$ cat src/rtl/ro_sweep_ctrl.sv
// ro_sweep_ctrl: measurement sequencer for a bank of ring-oscillator sensor cells that share
// one edge counter. For each unmasked RO, in ascending index order, it selects the cell,
// clears the counter, runs the RO to let it settle, and opens the counting gate for
// WINDOW_CYC reference clocks. It then stops the RO, waits for the asynchronous counter to
// ripple out, and captures the count. A sweep runs once per i_Start, or repeats continuously.
//
// Ports
//   i_Clk, i_Rst     reference clock (rising edge), asynchronous active-high reset
//   i_Start          begin one sweep; honoured only while idle
//   i_Continuous     restart the sweep automatically at its end (sampled in END only)
//   i_Mask           per-RO include bits, latched at each sweep start
//   i_Cnt_Value      shared counter value, sampled in CAPTURE
//   o_RO_Enable      enable of the selected RO cell
//   o_RO_Sel         one-hot RO select
//   o_Cnt_Clr        synchronous clear request to the shared counter
//   o_Cnt_Gate       counter gate (counter accumulates only while high)
//   o_Result         last captured count
//   o_Result_Idx     RO index of o_Result
//   o_Valid          one-cycle pulse when o_Result/o_Result_Idx update
//   o_Sweep_Done     one-cycle pulse at the end of each sweep
//   o_Busy           high in every state except IDLE
module ro_sweep_ctrl #(
  parameter int unsigned NUM_RO     = 4,
  parameter int unsigned CNT_W      = 16,
  parameter int unsigned SETTLE_CYC = 8,
  parameter int unsigned WINDOW_CYC = 256,
  parameter int unsigned HOLD_CYC   = 4,
  localparam int unsigned IdxW      = (NUM_RO > 1) ? $clog2(NUM_RO) : 1
) (
  input  logic             i_Clk,
  input  logic             i_Rst,
  input  logic             i_Start,
  input  logic             i_Continuous,
  input  logic [NUM_RO-1:0] i_Mask,
  input  logic [CNT_W-1:0] i_Cnt_Value,
  output logic             o_RO_Enable,
  output logic [NUM_RO-1:0] o_RO_Sel,
  output logic             o_Cnt_Clr,
  output logic             o_Cnt_Gate,
  output logic [CNT_W-1:0] o_Result,
  output logic [IdxW-1:0]  o_Result_Idx,
  output logic             o_Valid,
  output logic             o_Sweep_Done,
  output logic             o_Busy
);

  localparam int unsigned MaxSh  = (SETTLE_CYC > HOLD_CYC) ? SETTLE_CYC : HOLD_CYC;
  localparam int unsigned MaxCyc = (WINDOW_CYC > MaxSh) ? WINDOW_CYC : MaxSh;
  localparam int unsigned TmrW   = (MaxCyc > 1) ? $clog2(MaxCyc + 1) : 1;

  typedef enum logic [2:0] {
    StIdle,
    StClear,
    StSettle,
    StGate,
    StHold,
    StCapture,
    StEnd
  } state_e;

  state_e              state_q, state_d;
  logic [IdxW-1:0]     idx_q, idx_d;
  logic [NUM_RO-1:0]   mask_q, mask_d;
  logic [TmrW-1:0]     tmr_q, tmr_d;
  logic [CNT_W-1:0]    result_q, result_d;
  logic [IdxW-1:0]     result_idx_q, result_idx_d;
  logic                valid_q, valid_d;
  logic                done_q, done_d;
  logic                en_q, en_d;
  logic [NUM_RO-1:0]   sel_q, sel_d;
  logic                clr_q, clr_d;
  logic                gate_q, gate_d;
  logic                busy_q, busy_d;
  logic [IdxW:0]       nxt;

  // Lowest set mask bit at index >= from; MSB of the result flags "found".
  function automatic logic [IdxW:0] first_from(input logic [NUM_RO-1:0] mask, input int from);
    logic [IdxW:0] r;
    r = '0;
    for (int i = int'(NUM_RO) - 1; i >= 0; i--) begin
      if (mask[i] && (i >= from)) begin
        r = {1'b1, IdxW'(i)};
      end
    end
    return r;
  endfunction

  // Next-state logic; valid/done are raised on exit from CAPTURE/END.
  always_comb begin
    state_d      = state_q;
    idx_d        = idx_q;
    mask_d       = mask_q;
    tmr_d        = tmr_q;
    result_d     = result_q;
    result_idx_d = result_idx_q;
    valid_d      = 1'b0;
    done_d       = 1'b0;
    nxt          = '0;
    case (state_q)
      StIdle: begin
        if (i_Start) begin
          mask_d = i_Mask;
          nxt    = first_from(i_Mask, 0);
          if (nxt[IdxW]) begin
            idx_d   = nxt[IdxW-1:0];
            state_d = StClear;
          end else begin
            state_d = StEnd;
          end
        end
      end
      StClear: begin
        tmr_d   = TmrW'(SETTLE_CYC - 1);
        state_d = StSettle;
      end
      StSettle: begin
        if (tmr_q == '0) begin
          tmr_d   = TmrW'(WINDOW_CYC - 1);
          state_d = StGate;
        end else begin
          tmr_d = tmr_q - TmrW'(1);
        end
      end
      StGate: begin
        if (tmr_q == '0) begin
          tmr_d   = TmrW'(HOLD_CYC - 1);
          state_d = StHold;
        end else begin
          tmr_d = tmr_q - TmrW'(1);
        end
      end
      StHold: begin
        if (tmr_q == '0) begin
          state_d = StCapture;
        end else begin
          tmr_d = tmr_q - TmrW'(1);
        end
      end
      StCapture: begin
        valid_d      = 1'b1;
        result_d     = i_Cnt_Value;
        result_idx_d = idx_q;
        nxt          = first_from(mask_q, int'(idx_q) + 1);
        if (nxt[IdxW]) begin
          idx_d   = nxt[IdxW-1:0];
          state_d = StClear;
        end else begin
          state_d = StEnd;
        end
      end
      StEnd: begin
        done_d = 1'b1;
        if (i_Continuous) begin
          // Restart re-latches the mask; an empty mask keeps cycling through END.
          mask_d = i_Mask;
          nxt    = first_from(i_Mask, 0);
          if (nxt[IdxW]) begin
            idx_d   = nxt[IdxW-1:0];
            state_d = StClear;
          end else begin
            state_d = StEnd;
          end
        end else begin
          state_d = StIdle;
        end
      end
      default: state_d = StIdle;
    endcase
  end

  // Control outputs are registered from the next state so they align with the state itself.
  always_comb begin
    sel_d  = '0;
    en_d   = 1'b0;
    clr_d  = 1'b0;
    gate_d = 1'b0;
    unique case (state_d)
      StClear: begin
        sel_d = NUM_RO'(1) << idx_d;
        clr_d = 1'b1;
      end
      StSettle: begin
        sel_d = NUM_RO'(1) << idx_d;
        en_d  = 1'b1;
      end
      StGate: begin
        sel_d  = NUM_RO'(1) << idx_d;
        en_d   = 1'b1;
        gate_d = 1'b1;
      end
      StHold, StCapture: begin
        sel_d = NUM_RO'(1) << idx_d;
      end
      default: ;
    endcase
    busy_d = (state_d != StIdle);
  end

  always_ff @(posedge i_Clk or posedge i_Rst) begin
    if (i_Rst) begin
      state_q      <= StIdle;
      idx_q        <= '0;
      mask_q       <= '0;
      tmr_q        <= '0;
      result_q     <= '0;
      result_idx_q <= '0;
      valid_q      <= 1'b0;
      done_q       <= 1'b0;
      en_q         <= 1'b0;
      sel_q        <= '0;
      clr_q        <= 1'b0;
      gate_q       <= 1'b0;
      busy_q       <= 1'b0;
    end else begin
      state_q      <= state_d;
      idx_q        <= idx_d;
      mask_q       <= mask_d;
      tmr_q        <= tmr_d;
      result_q     <= result_d;
      result_idx_q <= result_idx_d;
      valid_q      <= valid_d;
      done_q       <= done_d;
      en_q         <= en_d;
      sel_q        <= sel_d;
      clr_q        <= clr_d;
      gate_q       <= gate_d;
      busy_q       <= busy_d;
    end
  end

  assign o_RO_Enable  = en_q;
  assign o_RO_Sel     = sel_q;
  assign o_Cnt_Clr    = clr_q;
  assign o_Cnt_Gate   = gate_q;
  assign o_Result     = result_q;
  assign o_Result_Idx = result_idx_q;
  assign o_Valid      = valid_q;
  assign o_Sweep_Done = done_q;
  assign o_Busy       = busy_q;

endmodule

$ cat config.mk
export PLATFORM = asap7
export DESIGN_NAME = ro_sweep_ctrl
export DESIGN_NICKNAME = d
export VERILOG_FILES = /design/src/rtl/ro_sweep_ctrl.sv
export SDC_FILE = /design/constraint.sdc
export NUM_CORES = 1
export LEC_CHECK = 0
export BUFFER_PORTS_ARGS = -buffer_cell BUFx2_ASAP7_75t_R
export CAP_MARGIN = 20
export CORE_MARGIN = 0.75
export CORE_UTILIZATION = 56
export CORNER = TC
export CTS_CLUSTER_SIZE = 25
export DETAILED_ROUTE_END_ITERATION = 16
export GPL_TIMING_DRIVEN = 0
export MAX_ROUTING_LAYER = M5
export PLACE_DENSITY_LB_ADDON = 0.3
export SYNTH_ARGS = -nofsm -noshare
export SYNTH_HDL_FRONTEND = slang
export SYNTH_SLANG_ARGS = --single-unit
export TNS_END_PERCENT = 100
$ cat constraint.sdc
# times in ps, capacitances in fF
create_clock -name i_Clk -period 330 [get_ports i_Clk]
set_input_delay 16.5 -clock i_Clk [delete_from_list [all_inputs] [get_ports i_Clk]]
set_output_delay 16.5 -clock i_Clk [all_outputs]
set_load 1 [all_outputs]
# Word level (Yosys, flattened, before mapping)

Index checks and enable logic that the tools add are counted.

Muxes and demuxes: 41
Multiply operators: 0
Shift-type cells: 1
Eq/ne operators: 14
$lt $le $gt $ge: 4
Reduce and logical (&&, ||, !) cells: 13
Bitwise logic cells: 0
Divide/modulo/power cells: 0
$add $sub $neg: 2

Operators with widths:

| cell                                                                  | count |
|---|---|
| 3-bit two-way mux                                                     | 21 |
| 9-bit case mux with 4 select lines                                    | 1 |
| 9-bit two-way mux                                                     | 3 |
| 3-bit case mux with 7 select lines                                    | 1 |
| 3-bit equality test, second input constant                            | 5 |
| 3-bit by 2-bit equality test with 1-bit output, second input constant | 4 |
| 4-bit two-way mux                                                     | 3 |
| 2-bit two-way mux                                                     | 5 |
| 9-bit logical NOT                                                     | 1 |
| 9-bit by 1-bit subtractor with 9-bit output, second input constant    | 1 |
| 4-bit case mux with 2 select lines                                    | 1 |
| 3-bit by 1-bit equality test with 1-bit output, second input constant | 2 |
| 1-bit by 3-bit >= comparator with 1-bit output, first input constant  | 2 |
| 2-bit by 3-bit >= comparator with 1-bit output, first input constant  | 2 |
| 2-bit inequality test, second input constant                          | 3 |
| 2-bit case mux with 3 select lines                                    | 1 |
| 1-bit two-way mux                                                     | 5 |
| 5-bit OR reduction                                                    | 1 |
| 1-bit logical AND                                                     | 4 |
| 4-bit nonzero test                                                    | 1 |
| 1-bit by 2-bit left shift with 4-bit output, first input constant     | 1 |
| 2-bit by 1-bit adder with 3-bit output, second input constant         | 1 |
| 3-bit logical NOT                                                     | 1 |
| 3-bit AND reduction                                                   | 1 |
| other kinds (4)                                                       | 4 |

Latch bits: 0
Register bits: 46
RAM bits: 0
Output and inout bits: 28
Logic and storage cells: 88
ROM bits: 0
Memories kept: 0

# Logic depth before layout (Yosys ltp)

Gate-level depths: netlist of run 1.

Depth after elaboration: 13
Depth in mapped cells: 8

# Worst setup path before layout of run 1

No wires, ideal clock.

Path type: reg-to-reg
Start: reg tmr_q[0]
End: reg tmr_q[4]
Arrival time: 264.8 ps
Slack: 44.8 ps
Stages on the path, launching flop included: 7
Data required time: 309.5 ps
Cells stage by stage: DFFASRHQNx1 > AND4x2 > AND3x4 > OR3x2 > NAND2x1 > AND2x2 > AO221x2

Word-level cells in the longest chain between the ends: 3

Ends and longest elaborated chain:

| item                                                                             | RTL line | RTL |
|---|---|---|
| from (decl)                                                                      | 64       | `logic [TmrW-1:0] tmr_q, tmr_d;` |
| from (signal assigned)                                                           | 218      | `tmr_q <= tmr_d;` |
| 9-bit by 1-bit subtractor with 9-bit output or 9-bit logical NOT (tied branches) | n/a      |  |
| 9-bit two-way mux, or another cell as far along                                  | 133      | `if (tmr_q == '0) begin` |
| 9-bit case mux with 4 select lines or 2-bit AND reduction (tied branches)        | n/a      |  |

Parallel ways exist; a longest one is shown, timed or not. The select of a mux whose other input is x is not followed.
A chain may end at the register's enable or synchronous reset.

# Final worst setup path of run 1

Start: reg tmr_q[0]
End: reg tmr_q[7]

The elaborated chain is that of the path after synthesis.

==> results of run 1 <==
-- where the power goes --
part           switching (mW)  leakage [nW]  internal, mW
Clock                  0.0503         0.580        0.0229
Combinational           0.187          25.5         0.194
Sequential             0.0482          7.15         0.232
-- per-stage QoR --
stage,cells,util (%)
CTS,432,75.59
floorplan,290,-
global placement,397,70.81
detailed placement,398,71.38
finish,432,75.59
global route,432,75.59
-- area by class of cell --
cell class / instances / area (um^2)
clock inverters: 1 / 0.08748
flip-flops and latches: 45 / 17.06
plain buffers: 7 / 0.5978
repair buffers: 78 / 5.934
fillers: 313 / 14.45
inverters: 50 / 2.260
well taps: 56 / 1.633
clock buffers: 7 / 0.5103
tie cells: 45 / 1.968
multi-input cells: 143 / 14.70
-- placed cells by master, fill, tap and decap left out, drive strengths merged, types with 8 or more instances in the layout --
| master | count |
|---|---|
| BUF | 92 |
| INV | 51 |
| DFFASRHQN | 45 |
| TIEHI | 45 |
| OA21 | 32 |
| OR2 | 17 |
| NAND2 | 14 |
| NOR2 | 13 |
| AND3 | 13 |
| AO21 | 11 |
| AND2 | 8 |
-- final timing paths --
kind | from | to | cells past startpoint
min in group i_Clk | i_Cnt_Value[3] | o_Result[3] | 4
max in group asynchronous | i_Rst | o_Result[2] | 5
worst max register to register | tmr_q[0] | tmr_q[7] | 6
worst max-delay path | tmr_q[0] | tmr_q[7] | 6
worst min-delay path | i_Rst | o_Result[12] | 4
worst min register to register | tmr_q[8] | tmr_q[8] | 1
-- state kept, by name, indices dropped and copies added (netlist names) --
register / count
tmr_q: 9
o_RO_Sel: 4
state_q: 3
idx_q: 2
o_Cnt_Clr: 1
o_RO_Enable: 1
o_Result_Idx: 2
o_Valid: 1
o_Cnt_Gate: 1
o_Busy: 1
o_Sweep_Done: 1
mask_q: 3
o_Result: 16
-- cell families (layout without fill, tap and decap cells) --
family | Yosys count | count (layout) | synth area share [%]
other cells | 1 | 45 | 0.1263
flops | 45 | 45 | 49.24
simple gates | 82 | 82 | 22.77
buf+inv | 57 | 143 | 8.207
compound gates | 61 | 61 | 19.65
-- routing by layer --
| metal | wire (um) | share of wire [%] |
|---|---|---|
| M2 | 235 | 37 |
| M3 | 303 | 48 |
| M4 | 67 | 11 |
| M5 | 22 | 3.5 |
| M6 | 0 | 0 |
| M7 | 0 | 0 |
-- tightest hold or removal path: cells and delay by family --
| family | cells | cell delay, ps |
|---|---|---|
| buffers and inverters | 4 | 82 |
-- what timing repair did --
action,4_1_cts,5_1_grt
endpoints found under the hold margin,38,0
gates resized for setup,0,0
hold buffers,26,0
==> impl_metrics.ini, run 1 <==
[timing]
setup_slack_ps = 15.36
fmax_ghz = 3.178
post-route-period-util_pct = 95.35
relSlewSlack_pct = 73.60
rsz0062_at_grt = no
timing.final.hold_violations = 0
timing.hold.ws_ps = 4.416
clock-skew-final_ps = 6.572
setup_tns_ps = 0
fin_crit_ps = 314.6
final_max_slew_viol_count = 0
worst_pin_slew_ps = 84.49
setup_viol = 0

[power_and_ir_drop]
totalPowerFinal_mw = 0.7346
power.leakage_nw = 33.21
ir_drop_mv = 3.693
power.density_nw_per_um2 = 16420

[global_route]
grt_max_degree = 29
grt_pass1_vias = 2376
grt.total_usage_pct = 12.01
grtUsagem2_pct = 21.44
grt-ovfl-total = 0
use_m4_pct = 2.863
busiest_layer = M2
grt.m3_usage_pct = 18.01
grt_first_pass_wirelength_um = 1057

[routing]
routed_wl_um = 629
drc = 0
antenna_left = 0
vias = 2557
avgViaCountPerCell = 5.919
firstDrtPassIters = 4
post_drt_wl_per_cell_um = 1.456
drt_iter0_markers = 25

[synth]
ys.flop_type = DFFASRHQNx1
yosysMostFrequentCell = INVx1
yosys_warnings = 1
async_flop_share_pct = 100.0
yosysTopAreaCell = DFFASRHQNx1
synthCells = 246
syn_area_per_cell_um2 = 0.1408
yosysSeqAreaShare_pct = 49.24
syn-cell-area_um2 = 34.64
yosys.area.top_type_share_pct = 49.24
ys_ff_latch = 45
netlist_top_cells_count = INVx1, DFFASRHQNx1, OA21x2
synth_area_leaders = DFFASRHQNx1, OA21x2, INVx1
ys_types = 34

[critical_path]
required_ps = 368
cp_slowest_cell = DFFASRHQNx1
cp_slowest_stage_delay_ps = 86
r2r_slack_ps = 15
path_cells = AND4x2 > AND3x4 > OR3x2 > NAND2x1 > AND2x2 > AO221x2
crit_path_end_kind = register
path_delay_family = simple AND/OR/NAND/NOR gates
path_max_fanout = 7
critPathBufInv = 0
start_kind = register
crit_type = register to register
cp.arrival_ps = 353

[floorplan]
die-width_um = 9.365
core_area_um2 = 59.19
start_util_pct = 58.52
die_area_um2 = 87.70
rows = 28
io_pins = 52
die_h_um = 9.365

[final_layout]
num_antenna_cells = 0
area.growth.synth_to_final_pct = 29.17
nNetsFinal = 399
drive_gt1_share_pct = 45.74
design_area_um2 = 44.75

[clock_tree]
clkLatencyLatePin_ps = 56
cts_root_buf = BUFx2
clock-sinks = 45
htree_levels = 2
clk_pin_slew_ps = 39
cts_tree = done
cts_setup_buffers = 0
numCtsBuffers = 5
clockBufferDepth = 2

[placed_design]
place_area_um2 = 42.25
dp_hpwl_um = 465.4
io_buffers = 51
dp_worst_setup_slack_ps = 23.34
place_congestion = 0.5451

[hold_path]
hp-class = input port to asynchronous set/reset pin

[run_status]
status = finished clean

[flow_run]
cap_violations = 0
Power figures use the tool's default switching activity.
==> run 2, diff against run 1 <==
Settings changed: CORE_UTILIZATION 56 to 39, HOLD_SLACK_MARGIN set to 8.0.
==> run 2 against run 1 <==
Compared with the run above:
- count of clock-buffer cells in the layout fell by 1
- worst hold slack improved by 5.9 ps
- clock skew fell by 0.14 ps
- core utilization fell by 21 points
- via count rose by 2.4%
- combinational power barely moved
- critical path depth did not move
- sequential share of layout area fell by 1.7 points
- sequential power barely moved
- critical path type unchanged
- largest cell class unchanged
==> impl_metrics.ini, run 2 (same netlist as run 1, synthesis figures left out) <==
[run_status]
status = finished clean

[power_and_ir_drop]
power.leakage_nw = 34.97
ir_drop_mv = 3.972
p_sw_mw = 0.2900
clkPwrFrac_pct = 11.7
seqPwrFrac_pct = 37.3
power.density_nw_per_um2 = 16060
internal-power_mw = 0.4615
p_comb_share_pct = 51.0
p_sw_share_pct = 38.58

[clock_tree]
numCtsBuffers = 5
htree_levels = 2
clockBufferDepth = 2
clkLatencyLatePin_ps = 58
cts_root_buf = BUFx2
cts_setup_buffers = 0
cts_tree = done
clk_pin_slew_ps = 45
clock-sinks = 45

[routing]
vias = 2618
antenna_left = 0
avgViaCountPerCell = 5.630
routed_wl_um = 632
drc = 0
firstDrtPassIters = 4
drt_iter0_markers = 18
post_drt_wl_per_cell_um = 1.359

[critical_path]
crit_type = register to register
cp_slowest_stage_delay_ps = 88
path_max_fanout = 7
path_cells = AND4x2 > AND3x4 > OR3x2 > NAND2x1 > AND2x2 > AO221x2
required_ps = 371
start_kind = register
cp_slowest_cell = DFFASRHQNx1
crit_path_end_kind = register
cp.arrival_ps = 360

[timing]
worst_pin_slew_ps = 74.22
setup_viol = 0
timing.hold.ws_ps = 10.34
timing.final.hold_violations = 0
clock-skew-final_ps = 6.434
rsz0062_at_grt = no
fmax_ghz = 3.134
post-route-period-util_pct = 96.68
final_max_slew_viol_count = 0
relSlewSlack_pct = 76.81
setup_tns_ps = 0
fin_crit_ps = 319.0

[floorplan]
die_h_um = 10.92
die-width_um = 10.92
rows = 34
start_util_pct = 40.16
die_area_um2 = 119.3
core_area_um2 = 86.26
io_pins = 52

[final_layout]
nNetsFinal = 420
largest_register_ffs = 16
final_cells = 465
num_antenna_cells = 0
mostFrequentLayoutCells = BUFx2, INVx1, DFFASRHQNx1, TIEHIx1, OA21x2
area.growth.synth_to_final_pct = 35.10
layout_commonest_cell = BUFx2
drive_gt1_share_pct = 48.61

[global_route]
grt_max_degree = 28
grt.total_usage_pct = 8.947
grt_pass1_vias = 2427
grt_first_pass_wirelength_um = 1093
grt-ovfl-total = 0

[placed_design]
place_congestion = 0.5311
dp_cells = 410
dp_hpwl_um = 464.4
io_buffers = 51

[flow_run]
cap_violations = 0

[hold_path]
hp-class = input port to register
==> run 2: cell count changes in the layout (fill, tap and decap cells not counted), sizes merged <==
cell,before,now
BUF,92,112
INV,51,52
==> run 2: metrics by stage <==
stage | cell area (um^2) | util, % | setup slack, ps | total power [mW]
finish | 46.80 | 54.26 | 10.96 | 0.7515
CTS | 46.66 | 54.09 | 11.70 | 0.7543
global route | 46.80 | 54.26 | 5.584 | 0.7858
global placement | 42.27 | 49.00 | 24.97 | 0.6560
floorplan | 36.57 | - | 44.76 | 0.5787
detailed placement | 42.60 | 49.39 | 21.38 | 0.6607
==> run 2: timing repair <==
action,CTS,global route
resized for setup,0,0
endpoints found under the hold margin,40,2
hold buffers,45,2
==> run 2: layout make-up <==
class,instances,area [um^2]
buffer,7,0.5978
clock buffer,6,0.5686
clock inverter,2,0.2041
fill,459,39.45
inverter,50,2.260
multi-input combinational,143,14.70
sequential,45,17.06
tap,68,1.983
tie,45,1.968
timing repair buffer,99,7.465
==> run 2: layer usage <==
metal  vias up  part of all wire [%]  routed length [um]  track usage (%)
M1        1057                     -                   -                -
M2        1409                    41                 260            16.40
M3         127                    47                 295            13.13
M4          25                   8.5                  54            1.995
M5           0                   3.3                  21            2.215
M6           0                     0                   0                -
M7           -                     0                   0                -
==> run 2: final timing paths <==
check / from / to / slack (ps) / cells past startpoint
min in group asynchronous: i_Rst / tmr_q[5] / 23 / 6
worst max register to register: tmr_q[0] / tmr_q[7] / 11 / 6
worst max-delay path: tmr_q[0] / tmr_q[7] / 11 / 6
worst min-delay path: i_Mask[2] / mask_q[2] / 10 / 4
max in group asynchronous: i_Rst / o_Result[1] / 262 / 6
worst min register to register: tmr_q[8] / tmr_q[8] / 61 / 1
==> run 2: power by group through the flow <==
| stage | clock network (mW) | registers (mW) | logic [mW] |
|---|---|---|---|
| 2_1_floorplan | 0 | 0.280 | 0.299 |
| 3_3_place_gp | 0 | 0.285 | 0.371 |
| 3_5_place_dp | 0 | 0.286 | 0.375 |
| 4_1_cts | 0.0893 | 0.280 | 0.385 |
| 5_1_grt | 0.0952 | 0.284 | 0.406 |
| 6_report | 0.0878 | 0.280 | 0.384 |
==> run 2: worst max-delay path: cells and delay by family, from the launching register on <==
| kind | cells | cell delay (ps) |
|---|---|---|
| AND/OR/NAND/NOR | 5 | 179 |
| AO/OA/AOI/OAI | 1 | 33 |
| flip-flops | 1 | 88 |
==> run 3, diff against run 2 <==
Settings changed: CORE_ASPECT_RATIO set to 2, SETUP_SLACK_MARGIN set to 50.0.
==> run 3 against run 2 <==
Compared with the run above:
- clock skew down 3.2 ps
- die area up 1.4%
- cell area up 4.6%
- highest routed layer unchanged
==> impl_metrics.ini, run 3 (same netlist as run 1, synthesis figures left out) <==
[timing]
setup_viol = 0
timing.final.hold_violations = 0
setup_tns_ps = 0
fin_crit_ps = 273.8
clock-skew-final_ps = 3.250
rsz0062_at_grt = no
final_max_slew_viol_count = 0
worst_pin_slew_ps = 58.64
setup_slack_ps = 56.16
fmax_ghz = 3.652
timing.hold.ws_ps = 11.55
post-route-period-util_pct = 82.98
relSlewSlack_pct = 81.68

[final_layout]
nNetsFinal = 426
num_antenna_cells = 0
final_cells = 500
layout_commonest_cell = BUFx2
area.growth.synth_to_final_pct = 41.29
drive_gt1_share_pct = 50.00
largest_register_ffs = 16
fin_util_pct = 55.70
mostFrequentLayoutCells = BUFx2, INVx1, DFFASRHQNx1, TIEHIx1, OA21x2

[power_and_ir_drop]
power.density_nw_per_um2 = 16890
internal-power_mw = 0.5219
power.leakage_nw = 38.30
p_sw_mw = 0.3049
clkPwrFrac_pct = 11.2
seqPwrFrac_pct = 32.2
ir_drop_mv = 3.443
p_comb_share_pct = 56.6
p_sw_share_pct = 36.87

[clock_tree]
htree_levels = 2
clockBufferDepth = 2
clkLatencyLatePin_ps = 57
clock-sinks = 45
numCtsBuffers = 5
clk_pin_slew_ps = 25
cts_tree = done
cts_root_buf = BUFx4

[critical_path]
path_max_fanout = 6
cp_slowest_cell = DFFASRHQNx1
crit_path_end_kind = register
cp.arrival_ps = 314
crit_top_cell = BUFx6f
path_cells = BUFx6f > AND3x1 > AO31x2 > BUFx6f > AND4x2 > OA21x2 > AND3x2
r2r_slack_ps = 56
required_ps = 370
crit_type = register to register
cp_slowest_stage_delay_ps = 62
start_kind = register

[routing]
drc = 0
avgViaCountPerCell = 5.274
vias = 2637
antenna_left = 0
firstDrtPassIters = 3
post_drt_wl_per_cell_um = 1.430
drt_iter0_markers = 55
routed_wl_um = 715

[flow_run]
cap_violations = 0

[placed_design]
io_buffers = 51
dp_worst_setup_slack_ps = 30.71
place_congestion = 0.5963
dp_hpwl_um = 527
dp_cells = 440

[floorplan]
rows = 49
start_util_pct = 39.42
die_h_um = 14.83
core_area_um2 = 87.87
io_pins = 52
die-width_um = 8.164
die_area_um2 = 121.1

[global_route]
grt-ovfl-total = 0
grt.total_usage_pct = 9.840
grt_pass1_vias = 2661
grt_max_degree = 30
grt_first_pass_wirelength_um = 1188

[hold_path]
hp-class = input port to register

[run_status]
status = finished clean
## run 3: worst paths after layout
kind,startpoint,endpoint,cells past startpoint
setup / recovery,state_q[2],o_RO_Sel[3],7
hold / removal,i_Cnt_Value[9],o_Result[9],4
setup reg to reg,state_q[2],o_RO_Sel[3],7
hold reg to reg,tmr_q[8],tmr_q[8],1
max in group asynchronous,i_Rst,o_Cnt_Gate,6
min in group asynchronous,i_Rst,state_q[1],5
## run 3: layer usage
layer	up-vias	track usage (%)	wire, um
M6	0	-	0
M2	1436	13.18	224
M7	-	-	0
M4	30	1.640	40
M5	0	2.589	24
M1	1068	-	-
M3	103	18.54	425
## run 3: timing repair
item	CTS	global route
hold buffers	28	0
resized for setup	3	4
cloned	0	0
setup buffers	12	13
endpoints found under the setup margin	23	11
pin swaps	1	5
endpoints found under the hold margin	37	0
## run 3: cell type report
cell class | count | area (um^2)
inverter | 50 | 2.274
timing repair buffer | 105 | 8.384
sequential | 45 | 17.06
multi-input combinational | 143 | 14.87
tie | 45 | 1.968
fill | 492 | 38.93
tap | 98 | 2.858
clock buffer | 6 | 0.7144
clock inverter | 1 | 0.07290
buffer | 7 | 0.7436
## run 3: per-stage QoR
stage | cell area [um^2] | total power, mW
CTS | 47.62 | 0.7969
finish | 48.95 | 0.8268
floorplan | 36.68 | 0.5844
global route | 48.95 | 0.8580
detailed placement | 43.59 | 0.6683
global placement | 43.26 | 0.6639
## run 3: worst max-delay path, delay by kind of cell, from the launching register on
kind / cells / cell delay [ps]
simple gates: 3 / 91
flops: 1 / 62
compound gates: 2 / 59
buf+inv: 2 / 44
## run 3: power by group through the flow
stage | Combinational, mW | Sequential (mW) | Clock, mW
5_1_grt | 0.489 | 0.270 | 0.0989
4_1_cts | 0.433 | 0.269 | 0.0954
6_report | 0.468 | 0.266 | 0.0925
3_3_place_gp | 0.378 | 0.286 | 0
2_1_floorplan | 0.305 | 0.280 | 0
3_5_place_dp | 0.382 | 0.287 | 0
